## config.mk

```make
export PLATFORM = asap7
export DESIGN_NAME = msfsm_transition_scheduler
export DESIGN_NICKNAME = d
export VERILOG_FILES = /design/src/rtl/msfsm_transition_scheduler.sv
export SDC_FILE = /design/constraint.sdc
export NUM_CORES = 1
export LEC_CHECK = 0
export ABC_AREA = 1
export BUFFER_PORTS_ARGS = -buffer_cell BUFx2_ASAP7_75t_R
export CAP_MARGIN = 15
export CORE_ASPECT_RATIO = 1.2
export CORE_MARGIN = 0.5
export CORE_UTILIZATION = 62
export CORNER = WC
export CTS_BUF_LIST = BUFx4_ASAP7_75t_R
export DETAILED_ROUTE_END_ITERATION = 6
export GPL_ROUTABILITY_DRIVEN = 0
export HOLD_SLACK_MARGIN = 15.0
export PLACE_DENSITY = 0.84
export SLEW_MARGIN = 20
export SYNTH_ARGS = -nofsm -noshare
export SYNTH_HDL_FRONTEND = slang
export SYNTH_SLANG_ARGS = --single-unit
```

## constraint.sdc

```tcl
# times in ps, capacitances in fF
create_clock -name clk -period 1030 [get_ports clk]
set_input_delay 206 -clock clk [delete_from_list [all_inputs] [get_ports clk]]
set_output_delay 206 -clock clk [all_outputs]
set_load 1 [all_outputs]
```

## src/rtl/msfsm_transition_scheduler.sv

```systemverilog
// Round-robin transition scheduler for a Mealy MSFSM ensemble: grants one
// enabled+requested transition at a time, holds it until ack, aborts on timeout.
module msfsm_transition_scheduler #(
   parameter int unsigned N_TRANS    = 9,
   parameter int unsigned TIMEOUT    = 16,
   parameter int unsigned SETTLE_CYC = 1
) (
   input  logic               clk,
   input  logic               reset,
   input  logic [N_TRANS-1:0] req,
   input  logic [N_TRANS-1:0] en,
   input  logic               ack,
   input  logic               clr_err,
   output logic [N_TRANS-1:0] fire,
   output logic               busy,
   output logic               err,
   output logic [15:0]        fire_cnt
);

   localparam int unsigned PTR_W  = $clog2(N_TRANS);
   localparam int unsigned TCNT_W = $clog2(TIMEOUT);
   localparam int unsigned SCNT_W = 4;
   localparam int unsigned CNT_W  = 16;

   typedef enum logic [1:0] {S_IDLE, S_WAIT, S_SETTLE} state_t;

   state_t             state, state_nx;
   logic [PTR_W-1:0]   ptr, ptr_nx, ptr_adv, gidx, gidx_nx, sel_idx;
   logic [TCNT_W-1:0]  tcnt, tcnt_nx;
   logic [SCNT_W-1:0]  scnt, scnt_nx;
   logic [N_TRANS-1:0] cand, fire_nx;
   logic [CNT_W-1:0]   fire_cnt_nx;
   logic               err_nx, busy_nx, sel_vld, timeout_hit;
   int unsigned        scan_idx;

   assign cand        = req & en;
   assign timeout_hit = (tcnt == TCNT_W'(TIMEOUT - 1));
   assign ptr_adv     = (gidx == PTR_W'(N_TRANS - 1)) ? '0 : gidx + 1'b1;

   // First candidate at or above ptr, wrapping at N_TRANS-1.
   always_comb begin
      sel_vld  = 1'b0;
      sel_idx  = '0;
      scan_idx = 0;
      for (int unsigned k = 0; k < N_TRANS; k++) begin
         scan_idx = 32'(ptr) + k;
         if (scan_idx >= N_TRANS) scan_idx = scan_idx - N_TRANS;
         if (!sel_vld && cand[PTR_W'(scan_idx)]) begin
            sel_vld = 1'b1;
            sel_idx = PTR_W'(scan_idx);
         end
      end
   end

   always_ff @(posedge clk or negedge reset) begin
      if (!reset) state <= S_IDLE;
      else        state <= state_nx;
   end

   always_comb begin
      state_nx = state;
      case (state)
         S_IDLE:   if (sel_vld) state_nx = S_WAIT;
         S_WAIT:   if (ack || timeout_hit) state_nx = S_SETTLE;
         S_SETTLE: if (scnt <= SCNT_W'(1)) state_nx = S_IDLE;
         default:  state_nx = S_IDLE;
      endcase
   end

   // Datapath next values; ack has priority over timeout, timeout over clr_err.
   always_comb begin
      fire_nx     = fire;
      gidx_nx     = gidx;
      ptr_nx      = ptr;
      tcnt_nx     = tcnt;
      scnt_nx     = scnt;
      fire_cnt_nx = fire_cnt;
      err_nx      = err;
      if (clr_err) err_nx = 1'b0;
      case (state)
         S_IDLE: begin
            if (sel_vld) begin
               fire_nx = N_TRANS'(1) << sel_idx;
               gidx_nx = sel_idx;
               tcnt_nx = '0;
            end
         end
         S_WAIT: begin
            if (ack) begin
               fire_nx     = '0;
               fire_cnt_nx = fire_cnt + 16'd1;
               ptr_nx      = ptr_adv;
               scnt_nx     = SCNT_W'(SETTLE_CYC);
            end else if (timeout_hit) begin
               fire_nx = '0;
               err_nx  = 1'b1;
               ptr_nx  = ptr_adv;
               scnt_nx = SCNT_W'(SETTLE_CYC);
            end else begin
               tcnt_nx = tcnt + 1'b1;
            end
         end
         S_SETTLE: begin
            fire_nx = '0;
            scnt_nx = scnt - 1'b1;
         end
         default: fire_nx = '0;
      endcase
      busy_nx = (state_nx != S_IDLE);
   end

   always_ff @(posedge clk or negedge reset) begin
      if (!reset) begin
         fire     <= '0;
         busy     <= 1'b0;
         err      <= 1'b0;
         fire_cnt <= '0;
         ptr      <= '0;
         gidx     <= '0;
         tcnt     <= '0;
         scnt     <= '0;
      end else begin
         fire     <= fire_nx;
         busy     <= busy_nx;
         err      <= err_nx;
         fire_cnt <= fire_cnt_nx;
         ptr      <= ptr_nx;
         gidx     <= gidx_nx;
         tcnt     <= tcnt_nx;
         scnt     <= scnt_nx;
      end
   end

endmodule

```

# Yosys cells after proc, flatten, opt, wreduce, memory -nomap -nowiden
# Index checks and enable logic that the tools add are counted.
# classes
n_addsub	21
n_lt_le_gt_ge	19
eq_ne	8
n_shift	1
muxes	67
bitwise	1
reduce_logical	28
# op_table
operator	n
$mux W4	26
$lt A4 B5 Y1 const B	9
$ge A5 B4 Y1 const B	8
$bmux W1 S4	9
$sub A4 B4 Y4 const B	9
$mux W9	3
$mux W1	22
$add A4 B3 Y5 const B	4
$pmux W9 S2	1
$add A16 B1 Y16 const B	1
$pmux W4 S2	2
$add A4 B2 Y5 const B	2
$reduce_and A2 Y1	5
$and A9 B9 Y9	1
$shl A1 B4 Y9 const A	1
$add A4 B1 Y4 const B	2
$eq A4 B4 Y1 const B	2
$logic_and A1 B1 Y1	8
$logic_not A1 Y1	8
$reduce_bool A2 Y1	4
$mux W2	3
$ne A2 B2 Y1 const B	3
$pmux W2 S3	1
$add A4 B1 Y5 const B	1
10 further kinds	10
# totals
regBits	45
input_bits	22

# Depth between registers and ports, before layout
# Gate-level depths: netlist of run 1.
# logic_depth
ltp_word	32
mapped_depth	22
depth_no_buf	21

# Least setup slack after synthesis of run 1
# No wires, ideal clock.
# synth_timing
path_type	input-to-reg
from	in req[7]
to	reg fire[6]
setup_time_ps	39.7
arrival_ps	754.7
setup_slack_ps	235.7
stages	17
path_cell_list	AND2x2 > INVx1 > NOR3x1 > OAI21x1 > AOI21x1 > OAI21x1 > NAND2x2 > NOR2x2 > NAND3x2 > NOR2x2 > NAND2x2 > NOR2x2 > AND4x1 > NOR2x2 > INVx4 > NAND2x2 > OAI21x1
# synth_via
elab_chain_cells	31
word_cells_on_any_way	58
cone_classes	eq/ne: 1; shift: 1; mux: 38; bitwise: 1; reduce/logical: 17
# synth_lines
element	line	rtl
start, declared	10	input logic [N_TRANS-1:0] req,
$and A9 B9 Y9 (*)	36	assign cand = req & en;
$bmux W1 S4	48	if (!sel_vld && cand[PTR_W'(scan_idx)]) begin
$mux W1 (implied by the code)	48	
$mux W1	48	
$logic_not A1 Y1	48	
$logic_and A1 B1 Y1	48	
$mux W1	48	
$logic_not A1 Y1	48	
[... 15 more ...]	-	
$logic_and A1 B1 Y1	48	
$mux W1	48	
$logic_not A1 Y1	48	
$logic_and A1 B1 Y1	48	
$mux W4	48	
$shl A1 B4 Y9	83	fire_nx = N_TRANS'(1) << sel_idx;
$mux W9	82	if (sel_vld) begin
$pmux W9 S2	80	case (state)
end signal, assigned	123	fire <= fire_nx;
end, declared	14	output logic [N_TRANS-1:0] fire,
# Mark *: on every way between the ends. The rest lies on a longest branch, timed or not. The select of a mux whose other input is x is not followed.
# A chain may end at the register's enable or synchronous reset.

# Final worst setup path of run 1
# layout_timing
from	reg ptr[1]
to	reg fire[6]
# layout_via
elab_chain_cells	32
word_cells_on_any_way	92
cone_classes	add/sub: 17; order compare: 9; eq/ne: 1; shift: 1; mux: 47; reduce/logical: 17
# layout_lines
element	line	rtl
start, declared	28	logic [PTR_W-1:0] ptr, ptr_nx, ptr_adv, gidx, gidx_nx, sel_idx;
start signal, assigned	127	ptr <= ptr_nx;
parallel branches: the longest is 32 deep, another holds $add A4 B1 Y5	-	
# Several ways; the timed one is not identified. The select of a mux whose other input is x is not followed.

==> reports/metrics.yaml, run 1 <==
timing:
  slew_headroom_pct: 31.0
  final_max_slew_viol_count: 0
  final.setup.tns_ps: 0
  rsz0062_at_grt: "false"
  post-route-period-util_pct: 87.8
  fmax_ghz: 1.11
  finalSetupViolCount: 0
  hold_viol_final: 0
  fin_skew_ps: 5.73
  tightest_slew_ps: 221
  min_period_ps: 905
logic_synthesis:
  netlist_area_um2: 70.6
  synth_top_area_share_pct: 24.2
  ys_types: 40
  synthTopCellsByArea: "DFFASRHQNx1 (24%), NOR2x1 (8.4%), OAI21x1 (8.1%)"
  synthArstFlopShare_pct: 100
  ys.flop_type: "DFFASRHQNx1"
  yosysWarnings: 1
  ys_ff_latch: 45
  synth_top_area_cell: "DFFASRHQNx1"
  synth_area_per_cell_um2: 0.117
  yosysSeqAreaShare_pct: 24.2
  postSynthCellCount: 603
worst_setup_path:
  crit_path_frequent_cell: "NOR2x2"
  cp.required_ps: 1081
  r2r_start: "ptr[1]"
  crit_path_max_incr_delay_ps: 148
  reg2reg_depth: 19
  crit_slowest_cell: "DFFASRHQNx1"
  crit_path_start_kind: "flip-flop"
  cp-end-kind: "flip-flop"
  cp.depth: 19
  cp_cell_sequence: "BUFx2 -> NAND2x2 -> NOR2x2 -> NOR2x1 -> NOR2x1 -> OAI21x1 -> AOI21x1 -> OAI21x1 -> NAND2x2 -> NOR2x2 -> NAND3x2 -> NOR2x2 -> NAND2x2 -> NOR2x2 -> AND4x1 -> NOR2x2 -> INVx4 -> NAND2x2 -> OAI21x1"
  worstPathMaxFanout: 11
  regToRegSetupSlack_ps: 125
  rr_endpoint: "fire[6]"
  crit_end: "fire[6]"
  crit_start: "ptr[1]"
  crit_buf_inv: 2
  crit_arrival_ps: 955
  critical-path-top-delay-family: "simple AND/OR/NAND/NOR gates"
  worstSetupPathType: "reg -> reg"
placement:
  hpwl_mm: 1.18
  numPortBuffers: 48
floorplan:
  core_area_um2: 112
  rows: 43
  floorplan.initialDensity_pct: 62.9
  die_x_um: 10.7
  die-area_um2: 136
  die_h_um: 12.7
  io_pins: 49
finish:
  fin_nets: 716
  fillers: 606
  drive_gt1_share_pct: 25.5
  area_delta_synth_final_pct: 10.3
  final_cell_mix: "INVx1 (111), NOR2x1 (68), BUFx2 (53), AO21x1 (51), OAI21x1 (49)"
  final_common_cell: "INVx1"
  diodes: 0
detailed_routing:
  drt-vias-per-instance: 6.59
  drc: 0
  wl_per_cell_um: 1.78
  postRouteAntennaNets: 0
  wl_mm: 1.39
  routed-via-count: 5150
  drt_pass1_iterations: 3
  drt_iter0_markers: 80
global_route:
  grt_overflow: 0
  grt_pass1_vias: 5137
  grt_usage_pct: 13.4
  grt_pass1_wl_mm: 2.33
  grt_max_degree: 35
clock_tree:
  ctsHoldBuffers: 0
  clock_path_buffers: 2
  clock-root-buffer: "BUFx4"
  cts_setup_buffers: 0
  clkTransAtPathRegs_ps: 35
  cts_tree: "done"
  clk-insertion-delay-late_ps: 82
  htree_levels: 2
  cts_buffers: 5
  cts_resized: 0
  cts_sinks: 45
hold_path:
  holdCritPathClass: "reg -> reg"
  min_from: "fire[8]"
status:
  status: "completed"
run:
  drv_cap: 0
[how the worst min path moves through the flow]
stage | slack (ps) | to | depth (start not counted)
after floorplan | 79 | fire[8] | 1
after global placement | 82 | fire[8] | 1
after detailed placement | 85 | fire[8] | 1
after CTS | 84 | fire[8] | 1
after global routing | 87 | fire[8] | 1
final | 84 | fire[8] | 1
[sequential cells by signal, summed over array words and instances, names as in the netlist]
register / cells
fire_cnt: 16
fire: 9
gidx: 4
ptr: 4
scnt: 4
tcnt: 4
state: 2
busy: 1
err: 1
[synthesized netlist by cell type (5+ instances only)]
| cell type | instances |
|---|---|
| OR3x1 | 5 |
| AND2x2 | 27 |
| NAND2x2 | 12 |
| AO21x1 | 51 |
| AND3x1 | 22 |
| NOR2x1 | 68 |
| OA21x2 | 21 |
| INVx1 | 111 |
| OAI21x1 | 49 |
| DFFASRHQNx1 | 45 |
| NAND3x1 | 17 |
| OR2x2 | 7 |
| XOR2x2 | 19 |
| NOR3x1 | 10 |
| NAND2x1 | 48 |
| AOI21x1 | 32 |
| NOR2x2 | 10 |
| BUFx6f | 6 |
[layer usage]
layer | track usage, % | wire [um]
M7 | 0 | 0
M6 | 0 | 0
M5 | 4.13 | 54
M4 | 1.71 | 79
M3 | 32.2 | 826
M2 | 25.8 | 428
[per-stage QoR]
| stage | area, um2 | util, % | instances | worst slack [ps] | hold WS [ps] |
|---|---|---|---|---|---|
| after global placement | 77.1 | 68.7 | 773 | 154 | 82.3 |
| after floorplan | 72.6 | - | 647 | 236 | 79.2 |
| final | 77.9 | 69.4 | 781 | 125 | 84.1 |
| after CTS | 77.9 | 69.4 | 781 | 131 | 84.1 |
| after global routing | 77.9 | 69.4 | 781 | 85.4 | 86.6 |
| after detailed placement | 77.1 | 68.7 | 773 | 137 | 84.6 |
[final cells by class]
class	instances	area, um2	area share, %
well taps	86	2.51	3.22
repair buffers	53	3.86	4.96
flip-flops and latches	45	17.1	21.9
multi-input cells	425	46.3	59.4
clock buffers	8	0.816	1.05
inverters	119	5.44	6.98
tie cells	45	1.97	2.53
[kinds of logic after synthesis]
family	share of synthesized area (%)
compound gates	24.9
xor+xnor	4.79
buf+inv	10.3
flops	24.2
other cells	0.0619
simple gates	35.8
Power of run 1 is left out: the tool's default activity adds up to more than one toggle a clock period on the data nets, which glitch-free logic cannot reach.
==> run 2, diff against run 1 <==
==> constraint.sdc (replaced) <==
# times in ps, capacitances in fF
create_clock -name clk -period 1030 [get_ports clk]
set_input_delay 51.5 -clock clk [delete_from_list [all_inputs] [get_ports clk]]
set_output_delay 51.5 -clock clk [all_outputs]
set_load 1 [all_outputs]
==> run 2 against run 1 <==
First-iteration DRC count up 11%; register-to-register slack improved by 15 ps; highest routed layer unchanged; routed wire length grew 1.2%; utilization rose by 0.22 points; critical path type unchanged; final area is 0.32% higher.
==> reports/metrics.yaml, run 2 (synthesis gave the netlist of run 1 again) <==
floorplan:
  die_x_um: 10.7  # unchanged
  rows: 43  # unchanged
  floorplan.initialDensity_pct: 62.9  # unchanged
  io_pins: 49  # unchanged
  die-area_um2: 136  # unchanged
  die_h_um: 12.7  # unchanged
  core_area_um2: 112  # unchanged
detailed_routing:
  wl_m2_um: 443  # was 428 um
  postRouteAntennaNets: 0  # unchanged
  drt_iter0_markers: 89  # was 80
  routed-via-count: 5305  # was 5150
  drt-vias-per-instance: 6.75  # was 6.59
  wl_mm: 1.41  # was 1.39 mm
  wl_m4_um: 75  # was 79 um
  drc: 0  # unchanged
  wl_per_cell_um: 1.79  # was 1.78 um
  drt_pass1_iterations: 4  # was 3
  wl_m3_um: 844  # was 826 um
placement:
  numPortBuffers: 48  # unchanged
  placed_area_um2: 77.2  # was 77.1 um2
  hpwl_mm: 1.17  # was 1.18 mm
clock_tree:
  cts_buffers: 5  # unchanged
  clk-insertion-delay-late_ps: 83  # was 82 ps
  htree_levels: 2  # unchanged
  cts_setup_buffers: 0  # unchanged
  clock-root-buffer: "BUFx4"  # unchanged
  cts_sinks: 45  # unchanged
  cts_tree: "done"  # unchanged
  clkTransAtPathRegs_ps: 37  # was 35 ps
  clock_path_buffers: 2  # unchanged
timing:
  fmax_ghz: 1.12  # was 1.11 GHz
  min_period_ps: 890  # was 905 ps
  rsz0062_at_grt: "false"  # unchanged
  tightest_slew_ps: 225  # was 221 ps
  finalSetupViolCount: 0  # unchanged
  hold_slack_ps: 18.0  # was 84.1 ps
  slew_headroom_pct: 29.8  # was 31.0%
  final.setup.tns_ps: 0  # unchanged
  post-route-period-util_pct: 86.4  # was 87.8%
  fin_skew_ps: 6.69  # was 5.73 ps
  hold_viol_final: 0  # unchanged
  final_max_slew_viol_count: 0  # unchanged
worst_setup_path:
  critical-path-top-delay-family: "simple AND/OR/NAND/NOR gates"  # unchanged
  cp-end-kind: "flip-flop"  # unchanged
  cp.required_ps: 1087  # was 1081 ps
  worstPathMaxFanout: 11  # unchanged
  crit_buf_inv: 1  # was 2
  crit_slowest_cell: "DFFASRHQNx1"  # unchanged
  crit_path_max_incr_delay_ps: 171  # was 148 ps
  crit_path_start_kind: "flip-flop"  # unchanged
  cp_cell_sequence: "BUFx3 -> NAND2x2 -> NOR2x2 -> NOR2x1 -> NOR2x1 -> OAI21x1 -> AOI21x1 -> OAI21x1 -> NAND2x2 -> NOR2x2 -> NAND3x2 -> NOR3x2 -> NAND3x2 -> NOR2x2 -> NOR2x2 -> NOR2x2 -> NOR2x1 -> OA21x2"  # was BUFx2 -> NAND2x2 -> NOR2x2 -> NOR2x1 -> NOR2x1 -> OAI21x1 -> AOI21x1 -> OAI21x1 -> NAND2x2 -> NOR2x2 -> NAND3x2 -> NOR2x2 -> NAND2x2 -> NOR2x2 -> AND4x1 -> NOR2x2 -> INVx4 -> NAND2x2 -> OAI21x1
  worstSetupPathType: "reg -> reg"  # unchanged
  crit_arrival_ps: 947  # was 955 ps
  r2r_start: "ptr[1]"  # unchanged
  crit_start: "ptr[1]"  # unchanged
  crit_path_frequent_cell: "NOR2x2"  # unchanged
finish:
  diodes: 0  # unchanged
  largest_register: "fire_cnt"  # unchanged
  top_regs: "fire_cnt x16, fire x9"  # unchanged
  fin_nets: 721  # was 716
  area_delta_synth_final_pct: 10.7  # was 10.3%
  largest_register_ffs: 16  # unchanged
  drive_gt1_share_pct: 26.0  # was 25.5%
  final_cell_mix: "INVx1 (111), NOR2x1 (68), BUFx2 (57), AO21x1 (51), OAI21x1 (49)"  # was INVx1 (111), NOR2x1 (68), BUFx2 (53), AO21x1 (51), OAI21x1 (49)
  fin_area_um2: 78.2  # was 77.9 um2
  fillers: 593  # was 606
  final_common_cell: "INVx1"  # unchanged
hold_path:
  min_from: "ack"  # was fire[8]
  holdCritPathClass: "in -> reg"  # was reg -> reg
run:
  drv_cap: 0  # unchanged
global_route:
  m2_usage_pct: 25.7  # was 25.8%
  grt_overflow: 0  # unchanged
  grt_max_degree: 35  # unchanged
  grt_pass1_wl_mm: 2.28  # was 2.33 mm
  grt_pass1_vias: 5015  # was 5137
  m3_usage_pct: 31.7  # was 32.2%
  grt_usage_pct: 13.0  # was 13.4%
  grt.m4_usage_pct: 1.43  # was 1.71%
  grt_busiest_layer: "M3"  # unchanged
status:
  status: "completed"  # unchanged
run 2: cell types whose count changed in the layout (fill, tap and decap cells not counted):
cell and change:
BUFx2 +4, BUFx3 +1, BUFx4 -3, INVx2 +3
run 2: worst paths after layout:
kind | endpoint | cells past startpoint | slack (ps)
max reg2reg | tcnt[1] | 18 | 140
max | tcnt[1] | 18 | 140
min in group asynchronous | scnt[2] | 4 | 38
min reg2reg | fire[8] | 1 | 85
max in group asynchronous | fire_cnt[11] | 4 | 896
min | err | 3 | 18
run 2: per-layer routing:
metal | vias to the layer above | part of all wire [%]
M7 | - | 0
M6 | 0 | 0
M5 | 0 | 3.1
M4 | 57 | 5.3
M3 | 297 | 60
M2 | 2880 | 32
M1 | 2071 | -
run 2: per-stage QoR:
stage	instances	setup slack [ps]	utilization [%]
floorplan	647	276	-
global placement	774	161	68.8
detailed placement	774	142	68.8
CTS	786	137	69.7
global route	786	99.9	69.7
finish	786	140	69.7
run 2: repair_timing:
item / CTS / global route
hold buffers: 4 / 0
gates resized for setup: 0 / 0
endpoints found under the hold margin: 12 / 0
run 2: worst reg2reg max path: stages (launching register included):
cell and delay, ps:
DFFASRHQNx1 171, BUFx3 75, NAND2x2 29, NOR2x2 51
NOR2x1 37, NOR2x1 34, OAI21x1 21, AOI21x1 23
OAI21x1 34, NAND2x2 38, NOR2x2 32, NAND3x2 53
NOR3x2 47, NAND3x2 40, NOR2x2 29, NOR2x2 45
NOR2x2 39, NOR2x1 30, OA21x2 38
run 2: final cells by class:
class | instances | area, um2 | share of cell area, %
clock buffer | 5 | 0.510 | 0.653
clock inverter | 3 | 0.175 | 0.224
inverter | 119 | 5.44 | 6.96
multi-input combinational | 425 | 46.3 | 59.2
sequential | 45 | 17.1 | 21.8
tap | 86 | 2.51 | 3.21
tie | 45 | 1.97 | 2.52
timing repair buffer | 58 | 4.24 | 5.43
Power of run 2 is left out for the same reason.
==> run 3, diff against run 2 <==
--- a/config.mk
+++ b/config.mk
@@ -17,7 +17,7 @@
 export GPL_ROUTABILITY_DRIVEN = 0
 export HOLD_SLACK_MARGIN = 15.0
 export PLACE_DENSITY = 0.84
-export SLEW_MARGIN = 20
+export SETUP_SLACK_MARGIN = 50.0
 export SYNTH_ARGS = -nofsm -noshare
 export SYNTH_HDL_FRONTEND = slang
 export SYNTH_SLANG_ARGS = --single-unit
==> constraint.sdc (replaced) <==
# times in ps, capacitances in fF
create_clock -name clk -period 1030 [get_ports clk]
set_input_delay 154.5 -clock clk [delete_from_list [all_inputs] [get_ports clk]]
set_output_delay 154.5 -clock clk [all_outputs]
set_load 1 [all_outputs]
==> run 3 against run 2 <==
Hold slack improved by 52 ps; global-route usage barely moved; final area is 0.37% lower; sequential share of layout area up 0.082 points; critical path depth did not move; utilization decreased by 0.26 points; register-to-register slack hardly changed; die area is the same; cell count shrank 0.51%; non-clock buffer count shrank 4; count of clock-buffer cells in the layout is the same; critical endpoint unchanged; largest cell class unchanged; highest routed layer unchanged.
==> reports/metrics.yaml, run 3 (synthesis gave the netlist of run 1 again) <==
finish:
  largest_register_ffs: 16  # unchanged
  drive_gt1_share_pct: 25.6  # was 26.0%
  final_common_cell: "INVx1"  # unchanged
  top_regs: "fire_cnt x16, fire x9"  # unchanged
  area_delta_synth_final_pct: 10.3  # was 10.7%
  largest_register: "fire_cnt"  # unchanged
  fin_nets: 717  # was 721
  final_cell_mix: "INVx1 (111), NOR2x1 (68), BUFx2 (53), AO21x1 (51), OAI21x1 (49)"  # was INVx1 (111), NOR2x1 (68), BUFx2 (57), AO21x1 (51), OAI21x1 (49)
  diodes: 0  # unchanged
  fillers: 596  # was 593
timing:
  fin_skew_ps: 6.69  # about the same
  fmax_ghz: 1.12  # about the same
  min_period_ps: 890  # about the same
  post-route-period-util_pct: 86.4  # about the same
  tightest_slew_ps: 225  # about the same
  rsz0062_at_grt: "false"  # unchanged
  setup_ws_ps: 140  # about the same
  slew_headroom_pct: 29.8  # about the same
  finalSetupViolCount: 0  # unchanged
  final.setup.tns_ps: 0  # unchanged
  hold_viol_final: 0  # unchanged
  final_max_slew_viol_count: 0  # unchanged
worst_setup_path:
  cp-end-kind: "flip-flop"  # unchanged
  cp.depth: 18  # unchanged
  cp_cell_sequence: "BUFx3 -> NAND2x2 -> NOR2x2 -> NOR2x1 -> NOR2x1 -> OAI21x1 -> AOI21x1 -> OAI21x1 -> NAND2x2 -> NOR2x2 -> NAND3x2 -> NOR3x2 -> NAND3x2 -> NOR2x2 -> NOR2x2 -> NOR2x2 -> NOR2x1 -> OA21x2"  # unchanged
  worstSetupPathType: "reg -> reg"  # unchanged
  crit_buf_inv: 1  # unchanged
  cp.required_ps: 1087  # about the same
  r2r_start: "ptr[1]"  # unchanged
  crit_path_start_kind: "flip-flop"  # unchanged
  crit_end: "tcnt[1]"  # unchanged
  crit_path_frequent_cell: "NOR2x2"  # unchanged
  crit_arrival_ps: 947  # about the same
  critical-path-top-delay-family: "simple AND/OR/NAND/NOR gates"  # unchanged
  regToRegSetupSlack_ps: 140  # about the same
  worstPathMaxFanout: 11  # unchanged
  crit_path_max_incr_delay_ps: 171  # about the same
  rr_endpoint: "tcnt[1]"  # unchanged
  crit_start: "ptr[1]"  # unchanged
  reg2reg_depth: 18  # unchanged
  crit_slowest_cell: "DFFASRHQNx1"  # unchanged
floorplan:
  io_pins: 49  # unchanged
  die_h_um: 12.7  # unchanged
  core_area_um2: 112  # unchanged
  die_x_um: 10.7  # unchanged
  die-area_um2: 136  # unchanged
  floorplan.initialDensity_pct: 62.9  # unchanged
  rows: 43  # unchanged
detailed_routing:
  postRouteAntennaNets: 0  # unchanged
  drt_iter0_markers: 67  # was 89
  routed-via-count: 5255  # was 5305
  drt-vias-per-instance: 6.72  # was 6.75
  drc: 0  # unchanged
  wl_m3_um: 839  # was 844 um
  wl_mm: 1.40  # was 1.41 mm
  wl_m2_um: 438  # was 443 um
  wl_m4_um: 81  # was 75 um
  wl_per_cell_um: 1.80  # was 1.79 um
  drt_pass1_iterations: 4  # unchanged
placement:
  dp_slack_ps: 142  # unchanged
  hpwl_mm: 1.17  # unchanged
  numPortBuffers: 48  # unchanged
clock_tree:
  cts_sinks: 45  # unchanged
  clk-insertion-delay-late_ps: 83  # about the same
  cts_buffers: 5  # unchanged
  clock_path_buffers: 2  # unchanged
  cts_resized: 0  # unchanged
  htree_levels: 2  # unchanged
  ctsHoldBuffers: 0  # was 4
  cts_setup_buffers: 0  # unchanged
  clkTransAtPathRegs_ps: 37  # about the same
  cts_tree: "done"  # unchanged
  clock-root-buffer: "BUFx4"  # unchanged
status:
  status: "completed"  # unchanged
global_route:
  grt_pass1_wl_mm: 2.27  # was 2.28 mm
  grt_overflow: 0  # unchanged
  grt_pass1_vias: 4998  # was 5015
  grt_max_degree: 35  # unchanged
  grt_usage_pct: 13.0  # about the same
hold_path:
  holdCritPathClass: "in -> async"  # was in -> reg
run:
  drv_cap: 0  # unchanged
run 3: changes by cell type in the layout (fill, tap and decap cells not counted):
cell,before,now
BUFx2,57,53
run 3: per-stage QoR:
| stage | hold slack (ps) | std cells | cell area (um2) | util [%] |
|---|---|---|---|---|
| floorplan | 79.2 | 647 | 72.6 | - |
| global placement | 82.3 | 774 | 77.2 | 68.8 |
| detailed placement | 85.5 | 774 | 77.2 | 68.8 |
| CTS | 68.6 | 782 | 77.9 | 69.4 |
| global route | 65.5 | 782 | 77.9 | 69.4 |
| finish | 69.8 | 782 | 77.9 | 69.4 |
run 3: layout make-up:
| type | count | area (um2) | share of cell area (%) |
|---|---|---|---|
| clock buffer | 5 | 0.510 | 0.655 |
| tie | 45 | 1.97 | 2.53 |
| clock inverter | 3 | 0.175 | 0.225 |
| timing repair buffer | 54 | 3.95 | 5.07 |
| sequential | 45 | 17.1 | 21.9 |
| inverter | 119 | 5.44 | 6.98 |
| tap | 86 | 2.51 | 3.22 |
| multi-input combinational | 425 | 46.3 | 59.4 |
run 3: worst min-delay path by stage:
stage / slack (ps) / endpoint / cells past startpoint / from
floorplan: 79 / fire[8] / 1 / fire[8]
global placement: 82 / fire[8] / 1 / fire[8]
detailed placement: 86 / fire[8] / 1 / fire[8]
CTS: 69 / scnt[3] / 1 / reset
global route: 66 / scnt[2] / 1 / reset
finish: 70 / ptr[2] / 1 / reset
run 3: per-layer routing:
layer | GRT usage, % | vias up | share of wire [%]
M2 | 25.7 | 2831 | 31
M6 | 0 | 0 | 0
M1 | - | 2063 | -
M3 | 31.6 | 304 | 60
M7 | 0 | - | 0
M5 | 3.25 | 0 | 3.1
M4 | 1.40 | 57 | 5.8
Power of run 3 is left out for the same reason.
